File: src/rtl/call_return_unit.sv
// ---------------------------------------------------------------------------
// call_return_unit
//
// Sequencer between the control unit and the byte-wide Stack. A 16-bit CALL
// becomes two single-byte pushes (low byte first, so the high byte ends up
// on top). A RET becomes two single-byte pops (high byte first). The popped
// return address is handed back on PopAddr.
//
// Optional feature macro: CRU_DEPTH_CHECK_EN
//   defined   : frame counter (Depth) with Overflow/Underflow detection;
//               a Call at full depth or a Ret at empty skips all stack
//               traffic and completes in one cycle.
//   undefined : no counter; Depth/Overflow/Underflow read 0 and every
//               request performs full stack traffic.
//
// Ports:
//   clk          in   1   system clock, rising edge
//   Reset        in   1   asynchronous active-high reset (shared with Stack)
//   Call         in   1   push request, sampled only while Busy=0
//   Ret          in   1   pop request, sampled only while Busy=0 (Call wins)
//   RetAddr      in  16   return address, captured on the accepting edge
//   Busy         out  1   operation in progress
//   Done         out  1   one-cycle completion pulse
//   PopAddr      out 16   last popped return address
//   Depth        out  8   current frame count
//   Overflow     out  1   sticky: Call made at full depth
//   Underflow    out  1   sticky: Ret made at empty
//   StackWrite   out  1   push strobe to Stack
//   StackRead    out  1   pop strobe to Stack
//   StackDataOut out  8   byte to Stack.Datain
//   StackDataIn  in   8   byte from Stack.Dataout
//
// Parameters:
//   MAX_NEST     maximum number of outstanding frames (1..255)
// ---------------------------------------------------------------------------
module call_return_unit #(
    parameter int MAX_NEST = 128
) (
    input  logic        clk,
    input  logic        Reset,
    input  logic        Call,
    input  logic        Ret,
    input  logic [15:0] RetAddr,
    output logic        Busy,
    output logic        Done,
    output logic [15:0] PopAddr,
    output logic [7:0]  Depth,
    output logic        Overflow,
    output logic        Underflow,
    output logic        StackWrite,
    output logic        StackRead,
    output logic [7:0]  StackDataOut,
    input  logic [7:0]  StackDataIn
);

    localparam logic [2:0] IDLE    = 3'd0;
    localparam logic [2:0] PUSH_LO = 3'd1;
    localparam logic [2:0] PUSH_HI = 3'd2;
    localparam logic [2:0] POP_HI  = 3'd3;
    localparam logic [2:0] CAP_HI  = 3'd4;
    localparam logic [2:0] POP_LO  = 3'd5;
    localparam logic [2:0] CAP_LO  = 3'd6;
    localparam logic [2:0] DONE    = 3'd7;

    // Depth is an 8-bit port, so the frame limit must fit in it.
    if (MAX_NEST < 1 || MAX_NEST > 255) begin : g_max_nest_range
        $error("call_return_unit: MAX_NEST must be in 1..255");
    end

    logic [2:0]  state_reg;
    logic [2:0]  state_next;
    logic [15:0] addr_reg;
    logic [15:0] addr_next;
    logic        busy_reg;
    logic        done_reg;
    logic        stack_write_reg;
    logic        stack_read_reg;
    logic [7:0]  stack_data_out_reg;
    logic [15:0] pop_addr_reg;
    logic        can_push;
    logic        can_pop;

`ifdef CRU_DEPTH_CHECK_EN
    localparam logic [8:0] MAX_NEST_W = 9'(MAX_NEST);

    logic [7:0] depth_reg;
    logic       overflow_reg;
    logic       underflow_reg;

    assign can_push = ({1'b0, depth_reg} < MAX_NEST_W);
    assign can_pop  = (depth_reg != 8'd0);

    // The frame only counts once both bytes are on the stack, and is only
    // released once both bytes have been captured.
    always_ff @(posedge clk or posedge Reset) begin
        if (Reset) begin
            depth_reg     <= 8'd0;
            overflow_reg  <= 1'b0;
            underflow_reg <= 1'b0;
        end else begin
            if (state_reg == PUSH_HI) begin
                depth_reg <= depth_reg + 8'd1;
            end else if (state_reg == CAP_LO) begin
                depth_reg <= depth_reg - 8'd1;
            end
            if (state_reg == IDLE && Call && !can_push) begin
                overflow_reg <= 1'b1;
            end
            if (state_reg == IDLE && !Call && Ret && !can_pop) begin
                underflow_reg <= 1'b1;
            end
        end
    end

    assign Depth     = depth_reg;
    assign Overflow  = overflow_reg;
    assign Underflow = underflow_reg;
`else
    assign can_push  = 1'b1;
    assign can_pop   = 1'b1;
    assign Depth     = 8'd0;
    assign Overflow  = 1'b0;
    assign Underflow = 1'b0;
`endif

    always_comb begin
        state_next = state_reg;
        addr_next  = addr_reg;
        case (state_reg)
            IDLE: begin
                if (Call) begin
                    addr_next  = RetAddr;
                    state_next = can_push ? PUSH_LO : DONE;
                end else if (Ret) begin
                    state_next = can_pop ? POP_HI : DONE;
                end
            end
            PUSH_LO: state_next = PUSH_HI;
            PUSH_HI: state_next = DONE;
            POP_HI:  state_next = CAP_HI;
            CAP_HI:  state_next = POP_LO;
            POP_LO:  state_next = CAP_LO;
            CAP_LO:  state_next = DONE;
            DONE:    state_next = IDLE;
            default: state_next = IDLE;
        endcase
    end

    // Outputs are decoded from the next state and registered, so they line
    // up with the state they describe without any input-to-output path.
    always_ff @(posedge clk or posedge Reset) begin
        if (Reset) begin
            state_reg          <= IDLE;
            addr_reg           <= 16'd0;
            busy_reg           <= 1'b0;
            done_reg           <= 1'b0;
            stack_write_reg    <= 1'b0;
            stack_read_reg     <= 1'b0;
            stack_data_out_reg <= 8'd0;
            pop_addr_reg       <= 16'd0;
        end else begin
            state_reg       <= state_next;
            addr_reg        <= addr_next;
            busy_reg        <= (state_next != IDLE);
            done_reg        <= (state_next == DONE);
            stack_write_reg <= (state_next == PUSH_LO) || (state_next == PUSH_HI);
            stack_read_reg  <= (state_next == POP_HI) || (state_next == POP_LO);
            if (state_next == PUSH_LO) begin
                stack_data_out_reg <= addr_next[7:0];
            end else if (state_next == PUSH_HI) begin
                stack_data_out_reg <= addr_next[15:8];
            end else begin
                stack_data_out_reg <= 8'd0;
            end
            // Stack.Dataout becomes valid on the edge ending a read strobe
            // and is sampled one edge later, i.e. while in the CAP states.
            if (state_reg == CAP_HI) begin
                pop_addr_reg[15:8] <= StackDataIn;
            end
            if (state_reg == CAP_LO) begin
                pop_addr_reg[7:0] <= StackDataIn;
            end
        end
    end

    assign Busy         = busy_reg;
    assign Done         = done_reg;
    assign PopAddr      = pop_addr_reg;
    assign StackWrite   = stack_write_reg;
    assign StackRead    = stack_read_reg;
    assign StackDataOut = stack_data_out_reg;

endmodule

File: config.mk
export PLATFORM = ihp-sg13g2
export DESIGN_NAME = call_return_unit
export DESIGN_NICKNAME = d
export VERILOG_FILES = /design/src/rtl/call_return_unit.sv
export SDC_FILE = /design/constraint.sdc
export NUM_CORES = 1
export LEC_CHECK = 0
export ABC_CLOCK_PERIOD_IN_PS = 1250
export BUFFER_PORTS_ARGS = -buffer_cell sg13g2_buf_2
export CAP_MARGIN = 40
export CORE_ASPECT_RATIO = 0.6
export CORE_MARGIN = 35
export CORE_UTILIZATION = 30
export CTS_CLUSTER_SIZE = 8
export DETAILED_ROUTE_END_ITERATION = 12
export PLACE_DENSITY = 0.55
export SLEW_MARGIN = 20
export SYNTH_ARGS = -nofsm -noshare
export SYNTH_HDL_FRONTEND = slang
export SYNTH_SLANG_ARGS = --single-unit
File: constraint.sdc
create_clock -name clk -period 1.25 [get_ports clk]
set_clock_uncertainty 0.2 [all_clocks]
set_input_delay 0.1875 -clock clk [delete_from_list [all_inputs] [get_ports clk]]
set_output_delay 0.1875 -clock clk [all_outputs]
set_load 0.02 [all_outputs]
==> flow_summary.ini, run 1 <==
[sta]
fmax_mhz = 847.2
timing.slew.headroom_pct = 89.84
finalMaxSlewViolations = 0
setup-violations-final = 0
drv_fanout = 0
final_critical_path_setup_slack_ns = 0.06959
tightestPinTransition_ns = 0.2547
fin_crit_ns = 1.180
period_share_pct = 94.43
number_of_endpoints_with_negative_hold_slack_in_the_final_report = 0
grt_setup_unrepaired = false
setup_tns_ns = 0

[floorplanning]
die_x_um = 197.0
fp-row-count = 19
die-area_sq_um = 28790
pin_count = 66
initial_utilization_pct = 31.88
tapCellCount = 0
floorplan_core_area_sq_um = 9101
die_h_um = 146.2

[clocking]
clk_pin_slew_worst_paths_ns = 0.04
clkSinkCount = 39
cts_tree = done
clock_tree.htree_level_count = 3
number_of_buffers_created_by_cts = 9
cts_root_buffer = sg13g2_buf_4
cts_buffer_depth = 2
worstSkewPairLatency_ns = 0.22

[logic_synthesis]
synth_top_cell_by_area = sg13g2_dfrbpq_1
ys_warn_count = 1
ys_top_cells_by_area = sg13g2_dfrbpq_1 (66%), sg13g2_mux2_1 (15%), sg13g2_a22oi_1 (3.0%)
post_synthesis_average_cell_area_sq_um = 23.21
syn-cell-area_sq_um = 2901
synth.top_cell.area_share_pct = 65.86
netlist_instances = 125
synth_seq_area_share_pct = 65.86
synth-simple-area-share_pct = 9.382
synth-xor-area-share_pct = 0
post_synth_num_cell_types = 19
synth_comb_area_leader = multiplexers
synth-seq-cells = 39
synth.area.mux_share_pct = 15.01
synth_compound_area_share_pct = 4.243

[global_routing]
gr-total-overflow = 0
grt_antenna_before_repair = 0
grt_first_pass_wirelength_mm = 10.02
globalRouteTotalUtil_pct = 3.291
grt_pass1_vias = 1327
grt_start_max_net_pins = 9

[pwr]
fin_total_pwr_w = 0.004427
p_per_area_nw_per_um2 = 1123
power.leakage_nw = 349.1
peakVddDrop_v = 0.008422

[placed_design]
dp_worst_setup_slack_ns = -0.0005461
gp_routability_congestion = 0.5260
dp_hpwl_mm = 5.892
io_port_bufs = 55

[critical_path]
worstSetupEndpointType = flop
timing.critical_path.max_delay_family = simple AND/OR/NAND/NOR gates
timing.critical_path.slowest_cell_delay_ns = 0.32
timing.critical_path.cells = buf_1 -> and3_1 -> mux2_1
cp_slowest_cell = sg13g2_and3_1
cp_max_fo = 8
worstPathBufferInverterCount = 1
cp.required_ns = 1.15
worstSetupPathType = reg -> reg
arrival_time_of_the_worst_setup_path_ns = 1.08
cp-start-kind = flop

[routing]
drt-initial-drc-count = 40
detail_route.first_pass.iterations = 4
dr_total_vias = 1155
ant_nets = 0
viasPerCell = 5.274
routed_wire_length_per_instance_um = 32.83
drcViolationCount = 0
wirelength_mm = 7.189

[flow_run]
max_cap_viol_count = 0

[layout]
design.final.nets = 248
syn_to_final_growth_pct = 35.83
layout-drive-gt1-share_pct = 34.25
largest_register_ffs = 16
antennaDiodeCount = 0

[run_status]
run_status = finished, final reports clean

[worst_hold_path]
hp-class = in -> reg
-- cells in the mapped netlist --
cell,number
sg13g2_a22oi_1,8
sg13g2_buf_2,3
sg13g2_buf_1,11
sg13g2_inv_1,3
sg13g2_nand3_1,1
sg13g2_buf_4,2
sg13g2_nor4_1,1
sg13g2_a21oi_1,4
sg13g2_tielo,1
sg13g2_nor2_2,1
sg13g2_mux2_1,24
sg13g2_nand2_2,1
sg13g2_dfrbpq_1,39
sg13g2_or2_2,2
sg13g2_nand3b_1,2
sg13g2_nor2b_1,8
sg13g2_and2_1,2
sg13g2_nor2_1,11
sg13g2_and3_1,1
-- timing repair --
item / CTS / global route
setup buffers: 0 / 1
setup endpoints to repair: 1 / 11
hold buffers: 21 / 0
endpoints found under the hold margin: 31 / 0
resized for setup: 1 / 1
-- worst paths after layout --
path	cells past startpoint	to	slack, ns	start
max	3	PopAddr[0]$_DFFE_PP0P_	0.07	state_reg[1]$_DFF_PP0_
min	4	StackDataOut[3]$_DFF_PP0_	0.02	RetAddr[3]
max reg2reg	3	PopAddr[0]$_DFFE_PP0P_	0.07	state_reg[1]$_DFF_PP0_
min reg2reg	1	PopAddr[2]$_DFFE_PP0P_	0.12	PopAddr[2]$_DFFE_PP0P_
max in group asynchronous	5	Busy$_DFF_PP0_	0.18	Reset
min in group asynchronous	3	PopAddr[15]$_DFFE_PP0P_	0.36	Reset
-- routing by layer --
| layer | part of all wire, % | routed length [um] | vias up | track usage (%) |
|---|---|---|---|---|
| Metal5 | 0 | 0 | - | 0 |
| Metal4 | 0.35 | 25 | 0 | 0 |
| Metal3 | 46 | 3329 | 8 | 5.782 |
| Metal2 | 53 | 3834 | 518 | 7.547 |
| Metal1 | - | - | 629 | - |
-- cells in the final DEF, fill, tap and decap left out --
cell	count
sg13g2_nor4_1	1
sg13g2_tielo	10
sg13g2_inv_2	1
sg13g2_and3_1	1
sg13g2_nand3_1	1
sg13g2_dfrbpq_1	39
sg13g2_dlygate4sd3_1	21
sg13g2_buf_4	11
sg13g2_mux2_1	24
sg13g2_nand2_2	1
sg13g2_nor2_2	1
sg13g2_buf_1	9
sg13g2_inv_1	3
sg13g2_or2_2	2
sg13g2_nor2_1	11
sg13g2_nand3b_1	2
sg13g2_a21oi_1	4
sg13g2_and2_1	2
sg13g2_nor2b_1	8
sg13g2_buf_2	59
sg13g2_a22oi_1	8
-- where the power goes --
group          switching (W)  total (W)  internal [W]
registers           0.000162    0.00256       0.00240
clock network       0.000260   0.000526      0.000266
logic               0.000671    0.00134      0.000667
-- kinds of logic (layout without fill, tap and decap cells) --
logic type	after synthesis	in the layout
AO/OA/AOI/OAI	12	12
buffers and inverters	19	104
flip-flops	39	39
multiplexers	24	24
other	1	10
AND/OR/NAND/NOR	30	30
-- worst min-delay path, stage by stage --
cell	delay, ns
sg13g2_buf_2	0.06
sg13g2_nor2b_1	0.07
sg13g2_a22oi_1	0.06
sg13g2_nor2_1	0.04
-- through the flow --
stage / utilization (%) / instances / area, sq um / hold WS, ns
global route: 43.30 / 219 / 3941 / 0.01172
detailed placement: 37.84 / 187 / 3444 / 0.1114
finish: 43.30 / 219 / 3941 / 0.01755
global placement: 37.84 / 187 / 3444 / 0.1075
CTS: 43.12 / 218 / 3925 / 0.008457
floorplan: - / 134 / 2968 / 0.09719
-- layout make-up --
class / instances / area (sq um)
Clock buffer: 9 / 130.6
Clock inverter: 1 / 5.443
Fill cell: 545 / 5160
Inverter: 3 / 18.14
Multi-Input combinational cell: 66 / 831.0
Sequential cell: 39 / 1911
Tie cell: 10 / 72.58
Timing Repair Buffer: 91 / 972.5
Power figures use the tool's default switching activity.
==> run 2: changes to the inputs <==
--- a/config.mk
+++ b/config.mk
@@ -13,6 +13,7 @@
 export CORE_UTILIZATION = 30
 export CTS_CLUSTER_SIZE = 8
 export DETAILED_ROUTE_END_ITERATION = 12
+export GPL_TIMING_DRIVEN = 0
 export PLACE_DENSITY = 0.55
 export SLEW_MARGIN = 20
 export SYNTH_ARGS = -nofsm -noshare
==> run 2 against run 1 <==
Hold slack got worse by 0.00063 ns. Utilization increased by 0.54 points. Largest power group unchanged. Cell count rose by 4.1%. Highest routed layer unchanged. Sequential cell count did not move. Non-clock buffer count up 9. Critical endpoint is now StackDataOut[2]$_DFF_PP0_. Critical path type unchanged. Setup slack better by 0.017 ns. Register-to-register slack gained 0.02 ns.
==> flow_summary.ini, run 2 (same netlist as run 1, synthesis figures left out) <==
[run_status]
run_status = finished, final reports clean

[sta]
grt_setup_unrepaired = false
drv_fanout = 0
finalMaxSlewViolations = 0
timing.slew.headroom_pct = 91.05
final_critical_path_setup_slack_ns = 0.08634
number_of_endpoints_with_negative_hold_slack_in_the_final_report = 0
fmax_mhz = 859.4
period_share_pct = 93.09
tightestPinTransition_ns = 0.2245
fin_crit_ns = 1.164
setup-violations-final = 0

[placed_design]
dp_hpwl_mm = 5.706
io_port_bufs = 55
gp_routability_congestion = 0.5239
dp_worst_setup_slack_ns = -0.07442
dp.cells = 199

[routing]
routed_wire_length_per_instance_um = 30.52
dr_total_vias = 1160
wirelength_metal2_mm = 3.490
viasPerCell = 5.088
ant_nets = 0
wirelength_mm = 6.959
dr_wl_metal3_mm = 3.436
detailroute.wirelength.metal4_um = 33
drt-initial-drc-count = 15
detail_route.first_pass.iterations = 4
drcViolationCount = 0

[critical_path]
cp_slowest_cell = sg13g2_dfrbpq_1
cp_max_fo = 8
worstSetupPathType = reg -> reg
arrival_time_of_the_worst_setup_path_ns = 1.06
cp.required_ns = 1.15
timing.critical_path.slowest_cell_delay_ns = 0.22
cp-start-kind = flop
worstSetupEndpointType = flop
timing.critical_path.cells = buf_2 -> buf_2 -> buf_2 -> buf_2 -> a22oi_1 -> nor2_1
timing.critical_path.mode_cell = sg13g2_buf_2

[clocking]
clk_pin_slew_worst_paths_ns = 0.04
cts_tree = done
clock_tree.htree_level_count = 3
clkSinkCount = 39
cts_root_buffer = sg13g2_buf_4
cts_buffer_depth = 2
worstSkewPairLatency_ns = 0.22
cts_post_setup_buffers_inserted = 0
number_of_buffers_created_by_cts = 9

[layout]
layout.core_utilization_pct = 43.84
design.final.nets = 257
syn_to_final_growth_pct = 37.52
layout-drive-gt1-share_pct = 33.33
final.fill_count = 565
antennaDiodeCount = 0
mostFrequentLayoutCell = sg13g2_buf_2
largest_register_ffs = 16
fin_cells = 228
commonest_non_fill_non_tap_cells_in_the_layout = sg13g2_buf_2 (60), sg13g2_dfrbpq_1 (39), sg13g2_mux2_1 (24)

[global_routing]
globalRouteTotalUtil_pct = 3.287
grt_start_max_net_pins = 9
grt_pass1_vias = 1327
grt_antenna_before_repair = 0
gr-total-overflow = 0
grt_first_pass_wirelength_mm = 9.943

[pwr]
peakVddDrop_v = 0.01138
power.leakage_nw = 341.7
p_per_area_nw_per_um2 = 1109
fin_total_pwr_w = 0.004425

[floorplanning]
initial_utilization_pct = 31.88
pin_count = 66
floorplan_core_area_sq_um = 9101
die-area_sq_um = 28790
fp-row-count = 19
tapCellCount = 0
die_x_um = 197.0
die_h_um = 146.2

[flow_run]
max_cap_viol_count = 0

[worst_hold_path]
hp-class = in -> reg
==> run 2: layer usage <==
| layer | track usage (%) | vias up | part of all wire (%) |
|---|---|---|---|
| Metal1 | - | 645 | - |
| Metal2 | 7.175 | 509 | 50 |
| Metal3 | 6.067 | 6 | 49 |
| Metal4 | 0 | 0 | 0.47 |
| Metal5 | 0 | - | 0 |
==> run 2: final cells by class <==
class / count / area [sq um] / share of cell area [%]
sequential: 39 / 1911 / 47.89
timing repair buffer: 84 / 885.4 / 22.19
clock buffer: 9 / 130.6 / 3.274
tie: 10 / 72.58 / 1.819
multi-input combinational: 66 / 831.0 / 20.83
inverter: 3 / 18.14 / 0.4548
clock inverter: 1 / 5.443 / 0.1364
buffer: 16 / 136.1 / 3.411
==> run 2: stage by stage <==
| stage | instance area, sq um | hold WS, ns | setup TNS [ns] |
|---|---|---|---|
| finish | 3990 | 0.01692 | 0 |
| global route | 3990 | 0.004322 | 0 |
| CTS | 3990 | 0.0003944 | 0 |
| detailed placement | 3540 | 0.1101 | -0.3825 |
| global placement | 3467 | 0.1082 | 0 |
| floorplan | 2968 | 0.09719 | 0 |
==> run 2: final timing paths <==
path                                         start                   endpoint  slack, ns  depth (start not counted)
setup / recovery            state_reg[0]$_DFF_PP0_  StackDataOut[2]$_DFF_PP0_       0.09                          6
hold / removal                          RetAddr[5]  StackDataOut[5]$_DFF_PP0_       0.02                          4
setup reg to reg            state_reg[0]$_DFF_PP0_  StackDataOut[2]$_DFF_PP0_       0.09                          6
hold reg to reg            PopAddr[10]$_DFFE_PP0P_    PopAddr[10]$_DFFE_PP0P_       0.12                          1
max in group asynchronous                    Reset     PopAddr[0]$_DFFE_PP0P_       0.39                          4
min in group asynchronous                    Reset     addr_reg[15]$_DFF_PP0_       0.16                          3
==> run 2: repair_timing <==
| item | 4_1_cts | 5_1_grt |
|---|---|---|
| hold endpoints to repair | 29 | 0 |
| setup endpoints to repair | 6 | 0 |
| resized for setup | 2 | 0 |
| hold buffers | 19 | 0 |
==> run 2: power breakdown <==
part | internal (W) | total, W | switching, W
sequential | 0.00240 | 0.00257 | 0.000173
clock | 0.000266 | 0.000533 | 0.000267
combinational | 0.000684 | 0.00132 | 0.000634
==> run 2: worst max-delay path: cells and delay by family (launching register included) <==
| family | cells | cell delay (ns) |
|---|---|---|
| buf+inv | 4 | 0.47 |
| compound gates | 1 | 0.10 |
| simple gates | 1 | 0.06 |
| flops | 1 | 0.22 |
==> run 3: changes to the inputs <==
--- a/config.mk
+++ b/config.mk
@@ -6,7 +6,7 @@
 export NUM_CORES = 1
 export LEC_CHECK = 0
 export ABC_CLOCK_PERIOD_IN_PS = 1250
-export BUFFER_PORTS_ARGS = -buffer_cell sg13g2_buf_2
+export BUFFER_PORTS_ARGS = -buffer_cell sg13g2_buf_1
 export CAP_MARGIN = 40
 export CORE_ASPECT_RATIO = 0.6
 export CORE_MARGIN = 35
==> run 3 against run 2 <==
Cell count grew 2.2%. Critical endpoint unchanged. Utilization down 0.14 points. Critical path depth did not move. Largest power group unchanged.
==> flow_summary.ini, run 3 (same netlist as run 1, synthesis figures left out) <==
[run_status]
run_status = finished, final reports clean

[clocking]
clk_pin_slew_worst_paths_ns = 0.04
clkSinkCount = 39
cts_buffer_depth = 2
cts_root_buffer = sg13g2_buf_4
number_of_buffers_created_by_cts = 9
clock_tree.htree_level_count = 3
cts_tree = done
cts_post_setup_buffers_inserted = 0
worstSkewPairLatency_ns = 0.23

[layout]
final.fill_count = 552
multi_input_area_sq_um = 831.0
syn_to_final_growth_pct = 37.09
antennaDiodeCount = 0
design.final.nets = 262
largest_register_ffs = 16
mostFrequentLayoutCell = sg13g2_buf_1
layout.core_utilization_pct = 43.70
layout-drive-gt1-share_pct = 9.013
finish.instance_area_sq_um = 3977
ff_latch_area_sq_um = 1911
commonest_non_fill_non_tap_cells_in_the_layout = sg13g2_buf_1 (74), sg13g2_dfrbpq_1 (39), sg13g2_mux2_1 (24), sg13g2_dlygate4sd3_1 (24), sg13g2_buf_4 (12)
fin_cells = 233

[routing]
viasPerCell = 5.052
routed_wire_length_per_instance_um = 30.44
dr_total_vias = 1177
drt-initial-drc-count = 33
ant_nets = 0
wirelength_mm = 7.092
detail_route.first_pass.iterations = 4
drcViolationCount = 0

[critical_path]
cp-start-kind = flop
cp.required_ns = 1.15
arrival_time_of_the_worst_setup_path_ns = 1.08
worstSetupPathType = reg -> reg
worstSetupEndpointType = flop
cp_max_fo = 8

[placed_design]
dp.cells = 199
gp_routability_congestion = 0.5240
dp_hpwl_mm = 5.678
dpl-instance-area_sq_um = 3440
io_port_bufs = 55

[sta]
fmax_mhz = 847.5
drv_fanout = 0
timing.slew.headroom_pct = 90.79
tightestPinTransition_ns = 0.2309
period_share_pct = 94.39
grt_setup_unrepaired = false
number_of_endpoints_with_negative_hold_slack_in_the_final_report = 0
finalMaxSlewViolations = 0
fin_crit_ns = 1.180
setup-violations-final = 0

[worst_hold_path]
hp-class = in -> reg

[floorplanning]
tapCellCount = 0
die-area_sq_um = 28790
floorplan_core_area_sq_um = 9101
fp-row-count = 19
initial_utilization_pct = 31.88
die_h_um = 146.2
die_x_um = 197.0
pin_count = 66

[flow_run]
max_cap_viol_count = 0

[global_routing]
gr-total-overflow = 0
grt_start_max_net_pins = 9
globalRouteTotalUtil_pct = 3.394
grt_antenna_before_repair = 0
grt_pass1_vias = 1361
grt_first_pass_wirelength_mm = 10.23

[pwr]
fin_total_pwr_w = 0.004364
power.leakage_nw = 343.8
p_per_area_nw_per_um2 = 1097
peakVddDrop_v = 0.007860
==> run 3: through the flow <==
stage	worst slack (ns)	hold WS, ns	TNS [ns]
after global routing	0.01826	0.02444	0
after detailed placement	-0.08009	0.1094	-0.4317
after floorplan	0.2967	0.09719	0
after CTS	0.03844	0.01222	0
after global placement	0.09386	0.1070	0
final	0.07009	0.03120	0
==> run 3: path summary, 6_finish.rpt <==
kind                            slack (ns)                        end              startpoint  cells past startpoint
max in group asynchronous             0.37       StackWrite$_DFF_PP0_                   Reset                      4
worst min register to register        0.12     PopAddr[2]$_DFFE_PP0P_  PopAddr[2]$_DFFE_PP0P_                      1
min in group asynchronous             0.14     PopAddr[7]$_DFFE_PP0P_                   Reset                      3
worst max register to register        0.07  StackDataOut[2]$_DFF_PP0_  state_reg[0]$_DFF_PP0_                      6
worst max-delay path                  0.07  StackDataOut[2]$_DFF_PP0_  state_reg[0]$_DFF_PP0_                      6
worst min-delay path                  0.03  StackDataOut[2]$_DFF_PP0_              RetAddr[2]                      4
==> run 3: cell type report <==
| cell class | instances | area share (%) |
|---|---|---|
| Clock buffer | 9 | 3.285 |
| Sequential cell | 39 | 48.04 |
| Buffer | 16 | 3.422 |
| Tie cell | 10 | 1.825 |
| Inverter | 3 | 0.4562 |
| Clock inverter | 1 | 0.1369 |
| Timing Repair Buffer | 89 | 21.94 |
| Multi-Input combinational cell | 66 | 20.89 |
==> run 3: what timing repair did <==
| item | in CTS | in global routing |
|---|---|---|
| endpoints found under the hold margin | 32 | 0 |
| hold buffers | 24 | 0 |
| resized for setup | 2 | 1 |
| setup endpoints to repair | 7 | 3 |
==> run 3: per-layer routing <==
layer   wire (um)  global-route usage [%]  vias up
Metal1          -                       -      653
Metal2       3619                   7.755      518
Metal3       3449                   5.984        6
Metal4         22                       0        0
Metal5          0                       0        -
==> run 3: where the power goes <==
group / total (W) / internal (W) / switching [W]
clock network: 0.000537 / 0.000266 / 0.000271
registers: 0.00257 / 0.00240 / 0.000172
logic: 0.00126 / 0.000623 / 0.000632
total: 0.00436 / 0.00329 / 0.00108
==> run 3: critical path, cell delays in order, from the launching register on <==
cell and delay, ns:
sg13g2_dfrbpq_1 0.22, sg13g2_buf_2 0.11, sg13g2_buf_2 0.12, sg13g2_buf_2 0.12, sg13g2_buf_4 0.12, sg13g2_a22oi_1 0.08
sg13g2_nor2_1 0.07
